--- src/rtl/qsys_sysid_pkg.sv ---
// Shared constants for the extended system-ID slave: the register map,
// CONTROL bit positions and the CAPS field layout.
package qsys_sysid_pkg;

  localparam logic [2:0] ADDR_ID        = 3'd0;
  localparam logic [2:0] ADDR_TIMESTAMP = 3'd1;
  localparam logic [2:0] ADDR_SCRATCH   = 3'd2;
  localparam logic [2:0] ADDR_UPTIME_LO = 3'd3;
  localparam logic [2:0] ADDR_UPTIME_HI = 3'd4;
  localparam logic [2:0] ADDR_CONTROL   = 3'd5;
  localparam logic [2:0] ADDR_CAPS      = 3'd6;
  localparam logic [2:0] ADDR_RSVD      = 3'd7;

  localparam int CTRL_EN  = 0;
  localparam int CTRL_CLR = 1;

  localparam int CAPS_LAT_LSB   = 0;
  localparam int CAPS_WIDTH_LSB = 8;

  // CAPS word: {16'h0, uptime width, 4'h0, read latency}
  function automatic logic [31:0] capsWord(input int upWidth, input int rdLatency);
    logic [31:0] w;
    w = '0;
    w[CAPS_WIDTH_LSB +: 8] = 8'(upWidth);
    w[CAPS_LAT_LSB +: 4]   = 4'(rdLatency);
    return w;
  endfunction

endpackage

--- src/rtl/qsys_sysid_rd_pipe.sv ---
// Fixed-latency read response pipeline. Each stage carries a valid flag and
// the word sampled at acceptance; the last stage drives the response.
module qsys_sysid_rd_pipe
  import qsys_sysid_pkg::*;
#(
  parameter int LATENCY = 1
) (
  input  logic        clock_i,
  input  logic        reset_ni,
  input  logic        valid_i,
  input  logic [31:0] data_i,
  output logic        valid_o,
  output logic [31:0] data_o
);

  logic [LATENCY-1:0] valid_q, valid_d;
  logic [31:0]        data_q [LATENCY];
  logic [31:0]        data_d [LATENCY];

  // Shift every stage down by one, new sample enters stage 0
  always_comb begin
    valid_d[0] = valid_i;
    data_d[0]  = data_i;
    for (int i = 1; i < LATENCY; i++) begin
      valid_d[i] = valid_q[i-1];
      data_d[i]  = data_q[i-1];
    end
  end

  // Stage registers; reset flushes any in-flight response
  always_ff @(posedge clock_i or negedge reset_ni) begin
    if (!reset_ni) begin
      valid_q <= '0;
      for (int i = 0; i < LATENCY; i++) begin
        data_q[i] <= '0;
      end
    end else begin
      valid_q <= valid_d;
      data_q  <= data_d;
    end
  end

  assign valid_o = valid_q[LATENCY-1];
  assign data_o  = valid_q[LATENCY-1] ? data_q[LATENCY-1] : '0;

endmodule

--- src/rtl/qsys_sysid_ext.sv ---
// Extended system-ID Avalon-MM slave: ID/timestamp, scratch register,
// free-running uptime counter with coherent LO/HI read, control and caps.
module qsys_sysid_ext
  import qsys_sysid_pkg::*;
#(
  parameter logic [31:0] ID_VALUE        = 32'h0000_0000,
  parameter logic [31:0] TIMESTAMP_VALUE = 32'd1539279297,
  parameter int          UPTIME_WIDTH    = 64,
  parameter int          READ_LATENCY    = 1,
  parameter logic [31:0] SCRATCH_RESET   = 32'h0000_0000
) (
  input  logic        clock,
  input  logic        reset_n,
  input  logic [2:0]  address,
  input  logic        read,
  input  logic        write,
  input  logic [31:0] writedata,
  input  logic [3:0]  byteenable,
  output logic [31:0] readdata,
  output logic        readdatavalid
);

  localparam int HI_W = UPTIME_WIDTH - 32;
  localparam logic [UPTIME_WIDTH-1:0] UPTIME_ONE = 1;

  logic [31:0]             scratch_q, scratch_d;
  logic                    enable_q, enable_d;
  logic [UPTIME_WIDTH-1:0] uptime_q, uptime_d;
  logic [HI_W-1:0]         hiSnap_q, hiSnap_d;
  logic [31:0]             rdWord;
  logic [31:0]             rdSample;
  logic                    ctrlWrite;

  // Read mux over the current register state (read-before-write)
  always_comb begin
    rdWord = '0;
    case (address)
      ADDR_ID:        rdWord = ID_VALUE;
      ADDR_TIMESTAMP: rdWord = TIMESTAMP_VALUE;
      ADDR_SCRATCH:   rdWord = scratch_q;
      ADDR_UPTIME_LO: rdWord = uptime_q[31:0];
      ADDR_UPTIME_HI: rdWord = 32'(hiSnap_q);
      ADDR_CONTROL:   rdWord = {31'b0, enable_q};
      ADDR_CAPS:      rdWord = capsWord(UPTIME_WIDTH, READ_LATENCY);
      default:        rdWord = '0;
    endcase
  end

  // Next state for scratch, control, uptime counter and the high-word snapshot
  always_comb begin
    scratch_d = scratch_q;
    if (write && (address == ADDR_SCRATCH)) begin
      for (int i = 0; i < 4; i++) begin
        if (byteenable[i]) begin
          scratch_d[8*i +: 8] = writedata[8*i +: 8];
        end
      end
    end

    ctrlWrite = write && (address == ADDR_CONTROL) && byteenable[0];
    enable_d  = ctrlWrite ? writedata[CTRL_EN] : enable_q;

    uptime_d = uptime_q;
    if (ctrlWrite && writedata[CTRL_CLR]) begin
      uptime_d = '0;
    end else if (enable_q) begin
      uptime_d = uptime_q + UPTIME_ONE;
    end

    hiSnap_d = hiSnap_q;
    if (read && (address == ADDR_UPTIME_LO)) begin
      hiSnap_d = uptime_q[UPTIME_WIDTH-1:32];
    end
  end

  // Register file state
  always_ff @(posedge clock or negedge reset_n) begin
    if (!reset_n) begin
      scratch_q <= SCRATCH_RESET;
      enable_q  <= 1'b1;
      uptime_q  <= '0;
      hiSnap_q  <= '0;
    end else begin
      scratch_q <= scratch_d;
      enable_q  <= enable_d;
      uptime_q  <= uptime_d;
      hiSnap_q  <= hiSnap_d;
    end
  end

  assign rdSample = read ? rdWord : '0;

  qsys_sysid_rd_pipe #(
    .LATENCY (READ_LATENCY)
  ) u_rd_pipe (
    .clock_i  (clock),
    .reset_ni (reset_n),
    .valid_i  (read),
    .data_i   (rdSample),
    .valid_o  (readdatavalid),
    .data_o   (readdata)
  );

endmodule

--- config.mk ---
export PLATFORM = ihp-sg13g2
export DESIGN_NAME = qsys_sysid_ext
export DESIGN_NICKNAME = d
export VERILOG_FILES = /design/src/rtl/qsys_sysid_pkg.sv /design/src/rtl/qsys_sysid_rd_pipe.sv /design/src/rtl/qsys_sysid_ext.sv
export SDC_FILE = /design/constraint.sdc
export NUM_CORES = 1
export LEC_CHECK = 0
export BUFFER_PORTS_ARGS = -buffer_cell sg13g2_buf_2
export CORE_AREA = 18 18 186 189
export DETAILED_ROUTE_END_ITERATION = 8
export DIE_AREA = 0 0 204 207
export GPL_TIMING_DRIVEN = 0
export HOLD_SLACK_MARGIN = 0.08
export PLACE_DENSITY = 0.73
export SLEW_MARGIN = 30
export SYNTH_ARGS = -nofsm -noshare
export SYNTH_HDL_FRONTEND = slang
export SYNTH_SLANG_ARGS = --single-unit
--- constraint.sdc ---
create_clock -name clock -period 2.95 [get_ports clock]
set_input_delay 0.59 -clock clock [delete_from_list [all_inputs] [get_ports clock]]
set_output_delay 0.59 -clock clock [all_outputs]
set_load 0.02 [all_outputs]
* Word-level counts from Yosys, hierarchy flattened
Cells that the tools add are included.
** Storage, ports and cells
- Output and inout port bits :: 33
- Register bits :: 162
- Logic and storage cells :: 31
- Bits of input ports :: 43
** Operators by class
- $add $sub $neg :: 1
- Multiplexer cells :: 5
- Reduce and logical (&&, ||, !) cells :: 10
- Eq/ne operators :: 6
** Operators with widths (number)
- $pmux 32 s6 :: 1
- $mux 64 :: 2
- $add 64x1->64 const B :: 1
- $mux 32 :: 2
- $eq 3x3->1 const B :: 3
- $reduce_and 2->1 :: 4
- $eq 3x2->1 const B :: 2
- $logic_and 1x1->1 :: 5
- $eq 3x1->1 const B :: 1
- $reduce_bool 2->1 :: 1

* Longest topological paths before layout
Gate-level depths: netlist of run 1.
- Depth after elaboration :: 5
- Gate-level depth with buffers :: 8
- Depth with buffers taken out :: 5

* Cells and area by module
A second synthesis of run 1 with hierarchy kept.
** Second synthesis, totals
- Cells, all modules :: 774
- Area, all modules :: 14325.3 µm²
** Modules (own cells, without submodules)
- qsys_sysid_ext :: times used 1, sequential area each 6319.6 µm², cells each 706, area an instance 12347.6 µm²
- qsys_sysid_rd_pipe :: times used 1, sequential area each 1616.6 µm², cells each 68, area an instance 1977.7 µm²

* Least setup slack after synthesis of run 1
OpenSTA, ideal clock, no wires.
- Path type :: input to register
- Start point :: input port address[2]
- End point :: register uptime_q[60]
- Path buffers :: 3
- Required time :: 2.828 ns
- Stages on the path :: 8
- Path slack :: 1.205 ns
- Setup time :: 0.122 ns
- Arrival time :: 1.623 ns
- Cell sequence :: buf_2 > nand4_1 > o21ai_1 > nand3_1 > buf_1 > buf_2 > nor4_1 > mux2_1
** Between the ends
- Cells in the longest elaborated chain, start to end :: 5
- Elaborated cells on any way between the ends :: 6
- Classes of those cells :: eq/ne (1); mux (1); reduce/logical (4)
** RTL lines
- from (decl) :: line qsys_sysid_ext.sv:14 : input logic [2:0] address,
- $eq 3x3->1 * :: line qsys_sysid_ext.sv:60 : ctrlWrite = write && (address == ADDR_CONTROL) && byteenable[0];
- $logic_and 1x1->1 * (2 in a row) :: line qsys_sysid_ext.sv:60
- $logic_and 1x1->1 * :: line qsys_sysid_ext.sv:64 : if (ctrlWrite && writedata[CTRL_CLR]) begin
- $mux 64 / $reduce_bool 2->1 (equally long branches)
- to (signal assigned) :: line qsys_sysid_ext.sv:86 : uptime_q <= uptime_d;
- to (decl) :: line qsys_sysid_ext.sv:28 : logic [UPTIME_WIDTH-1:0] uptime_q, uptime_d;
Mark *: on every way between the ends. The rest lies on a longest branch, timed or not.
A chain may end at the register's enable or synchronous reset.

* Worst setup path in the final report of run 1
- Start point :: input port address[2]
- End point :: register uptime_q[12]
Same word-level chain as after synthesis.

==> reports/results.tsv, run 1 <==
metric	value	unit
status	finished with violations	
failing checks	fanout limit	
RSZ-0062 raised after global routing	no	
Worst Setup Start Kind	input pin	
WHS Path Cells	1	
Synth area leader	dfrbpq_1	
most frequent cells after synthesis	162 x dfrbpq_1, 76 x o21ai_1, 71 x nor2_1	
Initial Util	0.507	
critical path's slowest cell	o21ai_1	
vias per cell	6.93	
core area	0.0285	mm2
Most used DFF post-synth	dfrbpq_1	
share of layout cells above drive strength 1	0.137	
hold_sp	hiSnap_q[25]	
Clock transition at path regs	30	ps
Worst EP arrival	2570	ps
relative max-transition margin	0.788	
clock tree sinks	162	
Tmin final	2330	ps
count leader, synth	dfrbpq_1	
num rows	45	
Clock H-tree levels	5	
Achievable Freq	429	MHz
sequential fraction of the synthesis area	0.549	
WS Path Type	in -> reg	
WL final	32900	um
critical-path cell list	buf_2 > buf_1 > nand4_1 > o21ai_1 > buf_2 > buf_1 > buf_2 > buf_1 > nand3_1 > xor2_1 > nor2_1	
input/output buffers	73	
Hold Vio Cnt, Final	0	
largest fanout on the critical path	8	
cells after synthesis	803	
Post-Syn Area per Cell	18.0	um2
routability cong.	0.478	
ANT cells	0	
DR iter-0 viols	450	
die area	0.0422	mm2
Setup Skew	7.32	ps
hold-fix buffers at CTS	0	
Tapcells	0	
VDD IR max	14.5	mV
largest net degree at the start of global routing	17	
Post-CTS Resized	0	
global-route usage over all layers	0.105	
Max Transition Viols Final	0	
CP Buf/Inv Count	6	
top cell type's share of synthesized area	0.549	
power density over cell area	365	mW/mm2
Ys Warns	1	
Final nets	1044	
DRC	0	
net count after synthesis	846	
Setup TNS Final	0	ps
max-fanout violation count	1	
first drt pass iteration count	5	
grt ovf	0	
DP HPWL	25000	um
area delta synth->final	18.8	%
vias in the first global route	6752	
Tcrit/Tclk final	0.791	
endpoints failing setup	0	
Clock Tree Root	buf_8	
IO Count	76	
CP endpoint kind	flop	
Top delay family on crit path	buffers and inverters	
Hold Path End	hiSnap_q[25]	
Synth cell types	27	
terminus of the critical flop-to-flop path	uptime_q[60]	
initial antenna violation count	0	
R2R depth	8	
Worst EP required	3190	ps
internal reg-to-reg setup slack	1080	ps
Hold Crit Class	reg -> reg	
drt wl/cell	32.8	um
vias post-DR	6934	
CTS tree	built	
chip width	204	um
TritonCTS buffer count	49	
setup repair bufs after CTS	0	
worst r2r src	uptime_q[23]	
Die Y	207	um
leakage	826	nW
top post-synthesis cells by area	dfrbpq_1 55%, mux2_1 8.3%, o21ai_1 4.8%	
Finished Core Util	0.603	
CP max stage delay	300	ps
synthesized area	0.0145	mm2
Synth Register Bits	162	
worst skew pair latency	380	ps
Worst Tran Pin Value	531	ps
Max Root-Sink Buffers	3	
post-route ant nets	0	
first-pass GRT wire length	49400	um
maxcap violations	0	
## per-stage QoR
stage / power [W] / cells / hold slack (ps) / setup WS [ps] / area, um2
floorplan: 0.00374 / 803 / 282 / 1210 / 14500
global placement: 0.00392 / 876 / 310 / 128 / 15100
detailed placement: 0.00395 / 950 / 310 / 276 / 15700
CTS: 0.00626 / 1001 / 317 / 641 / 17200
global route: 0.00644 / 1001 / 319 / 487 / 17200
finish: 0.00626 / 1001 / 318 / 618 / 17200
## worst register-to-register path: stages (launching register included)
cell,delay (ps)
dfrbpq_1,230
nand4_1,340
nor2_2,280
nand3_1,140
buf_1,120
buf_2,90
buf_1,170
nor4_1,200
mux2_1,190
## worst max path at each step
stage                          start                  end  slack (ps)  cells past startpoint
after floorplan           address[2]         uptime_q[60]        1210                      8
after global placement       reset_n  u_rd_pipe.data_q[7]         130                      1
after detailed placement  address[2]         uptime_q[33]         280                     11
after CTS                 address[2]         uptime_q[12]         640                     11
after global routing      address[2]         uptime_q[33]         490                     11
final                     address[2]         uptime_q[12]         620                     11
## area by class of cell
class	count	area [um2]
fillers	1401	11300
flip-flops and latches	162	7940
multi-input cells	554	5900
clock buffers	49	1500
repair buffers	147	1200
plain buffers	71	533
inverters	16	87.1
clock inverters	2	10.9
## flip-flops by register name, indices dropped and copies added, names as in the netlist
signal / flops
enable_q: 1
hiSnap_q: 32
scratch_q: 32
u_rd_pipe.data_q: 32
u_rd_pipe.valid_o: 1
uptime_q: 64
## cell usage in the layout (no fill, tap or decap), drive strengths merged
| cell | count |
|---|---|
| xor2 | 16 |
| or4 | 1 |
| nand3 | 24 |
| nor4 | 8 |
| nand2b | 2 |
| nor2b | 11 |
| a221oi | 1 |
| nand4 | 47 |
| dfrbpq | 162 |
| mux2 | 66 |
| nand2 | 43 |
| xnor2 | 6 |
| and3 | 3 |
| inv | 18 |
| nor2 | 73 |
| o21ai | 76 |
| nor3 | 6 |
| buf | 267 |
| a22oi | 31 |
| and2 | 46 |
| nand3b | 1 |
| or3 | 34 |
| and4 | 4 |
| a21oi | 55 |
## metal layers
| metal | part of all wire | wire (um) | GRT usage |
|---|---|---|---|
| Metal2 | 0.51 | 16700 | 0.274 |
| Metal3 | 0.43 | 14000 | 0.155 |
| Metal4 | 0.066 | 2180 | 0.00689 |
| Metal5 | 0.00037 | 12 | 0 |
## logic make-up (layout without fill, tap and decap cells)
group,Yosys count,count (layout),share of synthesized area
mux,66,66,0.0828
compound gates,163,163,0.106
flops,162,162,0.549
xor+xnor,22,22,0.0221
buf+inv,87,285,0.0429
simple gates,303,303,0.197
## power breakdown
part           internal [W]  switching, W
logic              0.000209      0.000253
clock network       0.00161      0.000719
registers           0.00333      0.000139
total               0.00515       0.00111
Power figures use the tool's default switching activity.
==> inputs of run 2 (changes only) <==
Settings changed: ABC_AREA set to 1, CORE_AREA 18 18 186 189 to 18 18 182 185, DIE_AREA 0 0 204 207 to 0 0 200 203, PLACE_DENSITY 0.73 to 0.76.
Clock period 2.95 ns to 2.1 ns, I/O delays scaled along.
==> reports/results.tsv, run 2 <==
metric	value	unit	change
status	finished with violations		
failing checks	fanout limit		
cells after synthesis	824		+2.6%
CTS tree	built		
Initial Util	0.513		+0.00598
largest fanout on the critical path	8		unchanged
DR iter-0 viols	425		-5.6%
DRC	0		unchanged
Hold Crit Class	in -> reg		
CP endpoint kind	flop		
Ys Warns	1		unchanged
power density over cell area	542	mW/mm2	+48%
switching part of the total power	0.182		+0.00443
Tcrit/Tclk final	0.952		
clock tree sinks	162		unchanged
core area	0.0266	mm2	-6.6%
routability cong.	0.440		-7.8%
maxcap violations	0		unchanged
die area	0.0406	mm2	-3.9%
most frequent cells after synthesis	162 x dfrbpq_1, 131 x nand2_1, 113 x inv_1		
hold_sp	read		
DP HPWL	22800	um	-9.0%
top post-synthesis cells by area	dfrbpq_1 58%, nand2_1 7.0%, inv_1 4.5%		
WHS Path Cells	1		unchanged
Placed Area	0.0148	mm2	-5.4%
Synth Register Bits	162		unchanged
max-fanout violation count	1		unchanged
Max Transition Viols Final	0		unchanged
post-route cell area	0.0165	mm2	-3.8%
internal power	0.00732	W	+42%
net count after synthesis	867		+2.5%
clock network fraction of total power	0.365		-0.007
register name with the most flops	uptime_q		
ANT cells	0		unchanged
Metal2 Wirelength	15200	um	-9.0%
first-pass GRT wire length	45700	um	-7.4%
WL final	30000	um	-8.6%
drt wl/cell	29.0	um	-12%
Synth cell types	25		-7.4%
Worst Tran Pin Value	347	ps	-184 ps
initial antenna violation count	0		unchanged
count leader, synth	dfrbpq_1		
IO Count	76		unchanged
Metal4 Wirelength	1740	um	-21%
post-route ant nets	0		unchanged
Max Root-Sink Buffers	3		unchanged
critical path startpoint	uptime_q[12]		
Clock H-tree levels	5		unchanged
leakage	745	nW	-9.8%
input/output buffers	75		+2.7%
Worst EP required	2350	ps	-840 ps
worst skew pair latency	360	ps	-20 ps
Hold Path End	u_rd_pipe.valid_o		
TritonCTS buffer count	49		unchanged
Hold Vio Cnt, Final	0		unchanged
sequential fraction of the synthesis area	0.581		+0.0322
Clock Tree Root	buf_8		
Final nets	1078		+3.3%
top cell type's share of synthesized area	0.581		+0.0322
vias post-DR	6753		-2.6%
Setup Skew	4.95	ps	-2.37 ps
Worst Setup Start Kind	flop		
most frequent cells in the layout	159 x dfrbpq_1, 130 x nand2_1, 119 x buf_1		
Tot Pwr	0.00895	W	+43%
area delta synth->final	21.0	%	
Largest register FFs	64		unchanged
first drt pass iteration count	5		unchanged
R2R depth	14		+6
Clock transition at path regs	30	ps	about the same
VDD IR max	12.2	mV	-16%
WS Path Type	reg -> reg		
grt ovf	0		unchanged
global-route usage over all layers	0.0973		-0.00782
relative max-transition margin	0.862		+0.0734
Worst EP arrival	2250	ps	-320 ps
share of layout cells above drive strength 1	0.159		+0.0226
sequential share of power	0.556		about the same
chip width	200	um	-2.0%
Post-Syn Area per Cell	16.6	um2	-7.9%
Most used DFF post-synth	dfrbpq_1		
Psw	0.00163	W	+46%
internal reg-to-reg setup slack	100	ps	-980 ps
Synth area leader	dfrbpq_1		
largest net degree at the start of global routing	17		unchanged
terminus of the critical flop-to-flop path	uptime_q[56]		
Achievable Freq	500	MHz	
Tapcells	0		unchanged
hold-fix buffers at CTS	0		unchanged
commonest non-fill, non-tap cell in the layout	dfrbpq_1		
vias per cell	6.52		-5.8%
endpoints failing setup	0		unchanged
worst r2r src	uptime_q[12]		
Die Y	203	um	-1.9%
Metal3 wire length	13100	um	-6.4%
num rows	43		-4.4%
Combinational Power Share	0.078		+0.004
Tmin final	2000	ps	
synthesized area	0.0137	mm2	-5.5%
vias in the first global route	6595		-2.3%
## run 2: worst max-delay path by stage
stage | slack [ps] | depth (start not counted) | end
6_report | 100 | 14 | uptime_q[56]
5_1_grt | -30 | 14 | uptime_q[56]
4_1_cts | 0.1 | 17 | uptime_q[62]
3_5_place_dp | -700 | 15 | uptime_q[33]
3_3_place_gp | -530 | 1 | scratch_q[25]
2_1_floorplan | 330 | 13 | uptime_q[63]
## run 2: per-stage QoR
stage | setup TNS (ps) | setup slack [ps] | utilization | hold slack, ps | std cells
floorplan | 0 | 329 | - | 266 | 824
global placement | -81480 | -534 | 0.539 | 278 | 899
detailed placement | -14510 | -701 | 0.557 | 285 | 964
CTS | 0 | 0.144 | 0.615 | 153 | 1019
global route | -113 | -35.0 | 0.621 | 146 | 1035
finish | 0 | 100 | 0.621 | 175 | 1035
## run 2: area by class of cell
| class | count | area [um2] |
|---|---|---|
| Fill cell | 1308 | 10100 |
| Sequential cell | 162 | 7940 |
| Multi-Input combinational cell | 507 | 4830 |
| Clock buffer | 49 | 1500 |
| Timing Repair Buffer | 160 | 1310 |
| Inverter | 114 | 630 |
| Buffer | 41 | 299 |
| Clock inverter | 2 | 10.9 |
## run 2: repair_timing
action                                 CTS  global route
setup endpoints to repair               27            21
endpoints found under the hold margin    0             0
pin swaps                                4             9
setup buffers                            4            16
resized for setup                        7            12
## run 2: cells by family after synthesis
| group | Yosys count | share of synthesized area |
|---|---|---|
| flops | 162 | 0.581 |
| compound gates | 170 | 0.123 |
| buf+inv | 155 | 0.0675 |
| simple gates | 305 | 0.186 |
| mux | 32 | 0.0425 |
## run 2: layer usage
metal   GRT usage  share of wire  vias up
Metal2      0.243           0.51     3169
Metal3      0.151           0.44      258
Metal4    0.00330          0.058        4
Metal1          -              -     3322
Metal5          0         0.0013        -
## run 2: critical path: stages (launching register included)
cell and delay, ps:
dfrbpq_1 230, nand2_2 70, nor2b_2 50, nand3_1 140
nor3_2 180, nand4_1 160, buf_2 120, nor3_2 180
nand4_1 140, buf_2 120, nor3_2 100, buf_2 150
nand3_1 110, nand2_1 50, nor2b_2 90
## run 2: power by group through the flow
| stage | combinational, W | clock (W) | sequential [W] |
|---|---|---|---|
| 6_report | 0.000702 | 0.00327 | 0.00498 |
| 3_3_place_gp | 0.000617 | 0 | 0.00501 |
| 2_1_floorplan | 0.000434 | 0 | 0.00493 |
| 5_1_grt | 0.000783 | 0.00341 | 0.00502 |
| 3_5_place_dp | 0.000671 | 0 | 0.00500 |
| 4_1_cts | 0.000688 | 0.00327 | 0.00498 |
==> inputs of run 3 (changes only) <==
Settings changed: REMOVE_ABC_BUFFERS set to 1.
==> reports/results.tsv, run 3 (synthesis gave the netlist of run 2 again) <==
metric	value	unit	change
vias in the first global route	6507		-1.3%
WL final	29900	um	-0.56%
hold-fix buffers at CTS	0		unchanged
Clock transition at path regs	30	ps	about the same
Worst EP required	2350	ps	about the same
R2R depth	14		unchanged
register name with the most flops	uptime_q		
most frequent cells in the layout	154 x dfrbpq_1, 126 x nand2_1, 110 x inv_1		
vias post-DR	6587		-2.5%
hold_ws	143	ps	-32.2 ps
vias per cell	6.39		-2.1%
post-route ant nets	0		unchanged
critical path's slowest cell	dfrbpq_1		
maxcap violations	0		unchanged
Worst Setup Start Kind	flop		
DR iter-0 viols	508		+20%
Clock H-tree levels	5		unchanged
failing checks	fanout limit		
first drt pass iteration count	4		-1
core area	0.0266	mm2	unchanged
Initial Util	0.513		unchanged
die area	0.0406	mm2	unchanged
Metal2 Resource Use GR	0.235		-0.00830
PnR worst setup slack	14.3	ps	-85.8 ps
commonest non-fill, non-tap cell in the layout	dfrbpq_1		
clock tree sinks	162		unchanged
num rows	43		unchanged
WHS Path Cells	1		unchanged
input/output buffers	75		unchanged
Tcrit/Tclk final	0.993		+0.0409
max-fanout violation count	1		unchanged
Achievable Freq	479	MHz	-4.1%
CP Buf/Inv Count	3		unchanged
Max Transition Viols Final	0		unchanged
IO Count	76		unchanged
Hold Path End	u_rd_pipe.valid_o		
# fillers	1307		-0.076%
relative max-transition margin	0.804		-0.0573
Hold Crit Class	in -> reg		
critical-path cell list	nand2_2 > nor2b_2 > nand2_2 > nor3_2 > nand4_1 > buf_2 > nor3_2 > nand4_1 > buf_2 > nor3_2 > buf_8 > nand2_1 > o21ai_1 > nor2b_2		
DRC	0		unchanged
Tapcells	0		unchanged
routability cong.	0.486		+10%
most used cell, CP	nor3_2		
Hold Vio Cnt, Final	0		unchanged
drt wl/cell	29.0	um	-0.18%
GR peak layer	Metal2		
area delta synth->final	21.5	%	
CP endpoint kind	flop		
Tmin final	2090	ps	+85.8 ps
Worst Tran Pin Value	490	ps	+144 ps
CTS tree	built		
grt ovf	0		unchanged
Metal3 Usage GRT	0.155		+0.00404
Max Root-Sink Buffers	3		unchanged
first-pass GRT wire length	45400	um	-0.74%
largest fanout on the critical path	8		unchanged
Die Y	203	um	unchanged
dpl ws	-1100	ps	-401 ps
ANT cells	0		unchanged
TritonCTS buffer count	49		unchanged
Setup Skew	19.7	ps	+14.7 ps
WS Path Type	reg -> reg		
Clock Tree Root	buf_8		
initial antenna violation count	0		unchanged
endpoints failing setup	0		unchanged
VDD IR max	6.75	mV	-44%
chip width	200	um	unchanged
Worst EP arrival	2330	ps	+80 ps
global-route usage over all layers	0.0974		about the same
terminus of the critical flop-to-flop path	uptime_q[61]		
hold_sp	read		
largest net degree at the start of global routing	17		unchanged
Final nets	1074		-0.37%
internal reg-to-reg setup slack	10	ps	-90 ps
power density over cell area	539	mW/mm2	-0.51%
status	finished with violations		
CP max stage delay	220	ps	about the same
GR Layer Usage Metal4	0.00702		+0.00372
Top delay family on crit path	simple AND/OR/NAND/NOR gates		
leakage	743	nW	-0.28%
worst r2r src	uptime_q[0]		
DP HPWL	21900	um	-3.7%
RSZ-0062 raised after global routing	yes		
worst skew pair latency	380	ps	+20 ps
share of layout cells above drive strength 1	0.184		+0.0249
Largest register FFs	64		unchanged
## run 3: cell type report
type	instances	area (um2)	share of cell area
inverter	114	635	0.0383
multi-input combinational	507	4860	0.293
clock buffer	49	1500	0.0906
sequential	162	7950	0.479
timing repair buffer	197	1630	0.0984
clock inverter	2	10.9	0.000656
## run 3: report_power, final
| part | internal (W) | switching, W |
|---|---|---|
| logic | 0.000288 | 0.000400 |
| clock network | 0.00226 | 0.00103 |
| registers | 0.00478 | 0.000187 |
## run 3: repair_timing
action	CTS	global route
setup endpoints to repair	48	38
pin swaps	4	17
hold endpoints to repair	0	0
setup buffers	7	27
resized for setup	14	34
## run 3: per-stage QoR
step	cells	TNS, ps	util	power (W)	cell area, um2
2_1_floorplan	783	-32140	-	0.00535	13400
3_3_place_gp	858	-308000	0.528	0.00560	14000
3_5_place_dp	947	-35960	0.552	0.00565	14700
4_1_cts	1004	0	0.612	0.00893	16300
5_1_grt	1031	-705	0.624	0.00921	16600
6_report	1031	0	0.624	0.00894	16600
## run 3: worst register-to-register path: cells and delay by family (launching register included)
family	cells	stage delay, ps
compound gates	1	150
buf+inv	3	370
flops	1	220
simple gates	10	1220
## run 3: worst max-delay path by stage
stage / start / endpoint / slack (ps) / cells after the start
after detailed placement: address[1] / uptime_q[63] / -1100 / 17
final: uptime_q[0] / uptime_q[61] / 10 / 14
after CTS: address[2] / hiSnap_q[30] / 4 / 12
after floorplan: address[1] / uptime_q[63] / -760 / 12
after global placement: address[1] / uptime_q[63] / -2400 / 13
after global routing: uptime_q[11] / uptime_q[61] / -120 / 14
## run 3: layer usage
metal | vias to the layer above | routed length (um)
Metal5 | - | 34
Metal4 | 7 | 1600
Metal3 | 238 | 13100
Metal2 | 3029 | 15200
Metal1 | 3313 | -
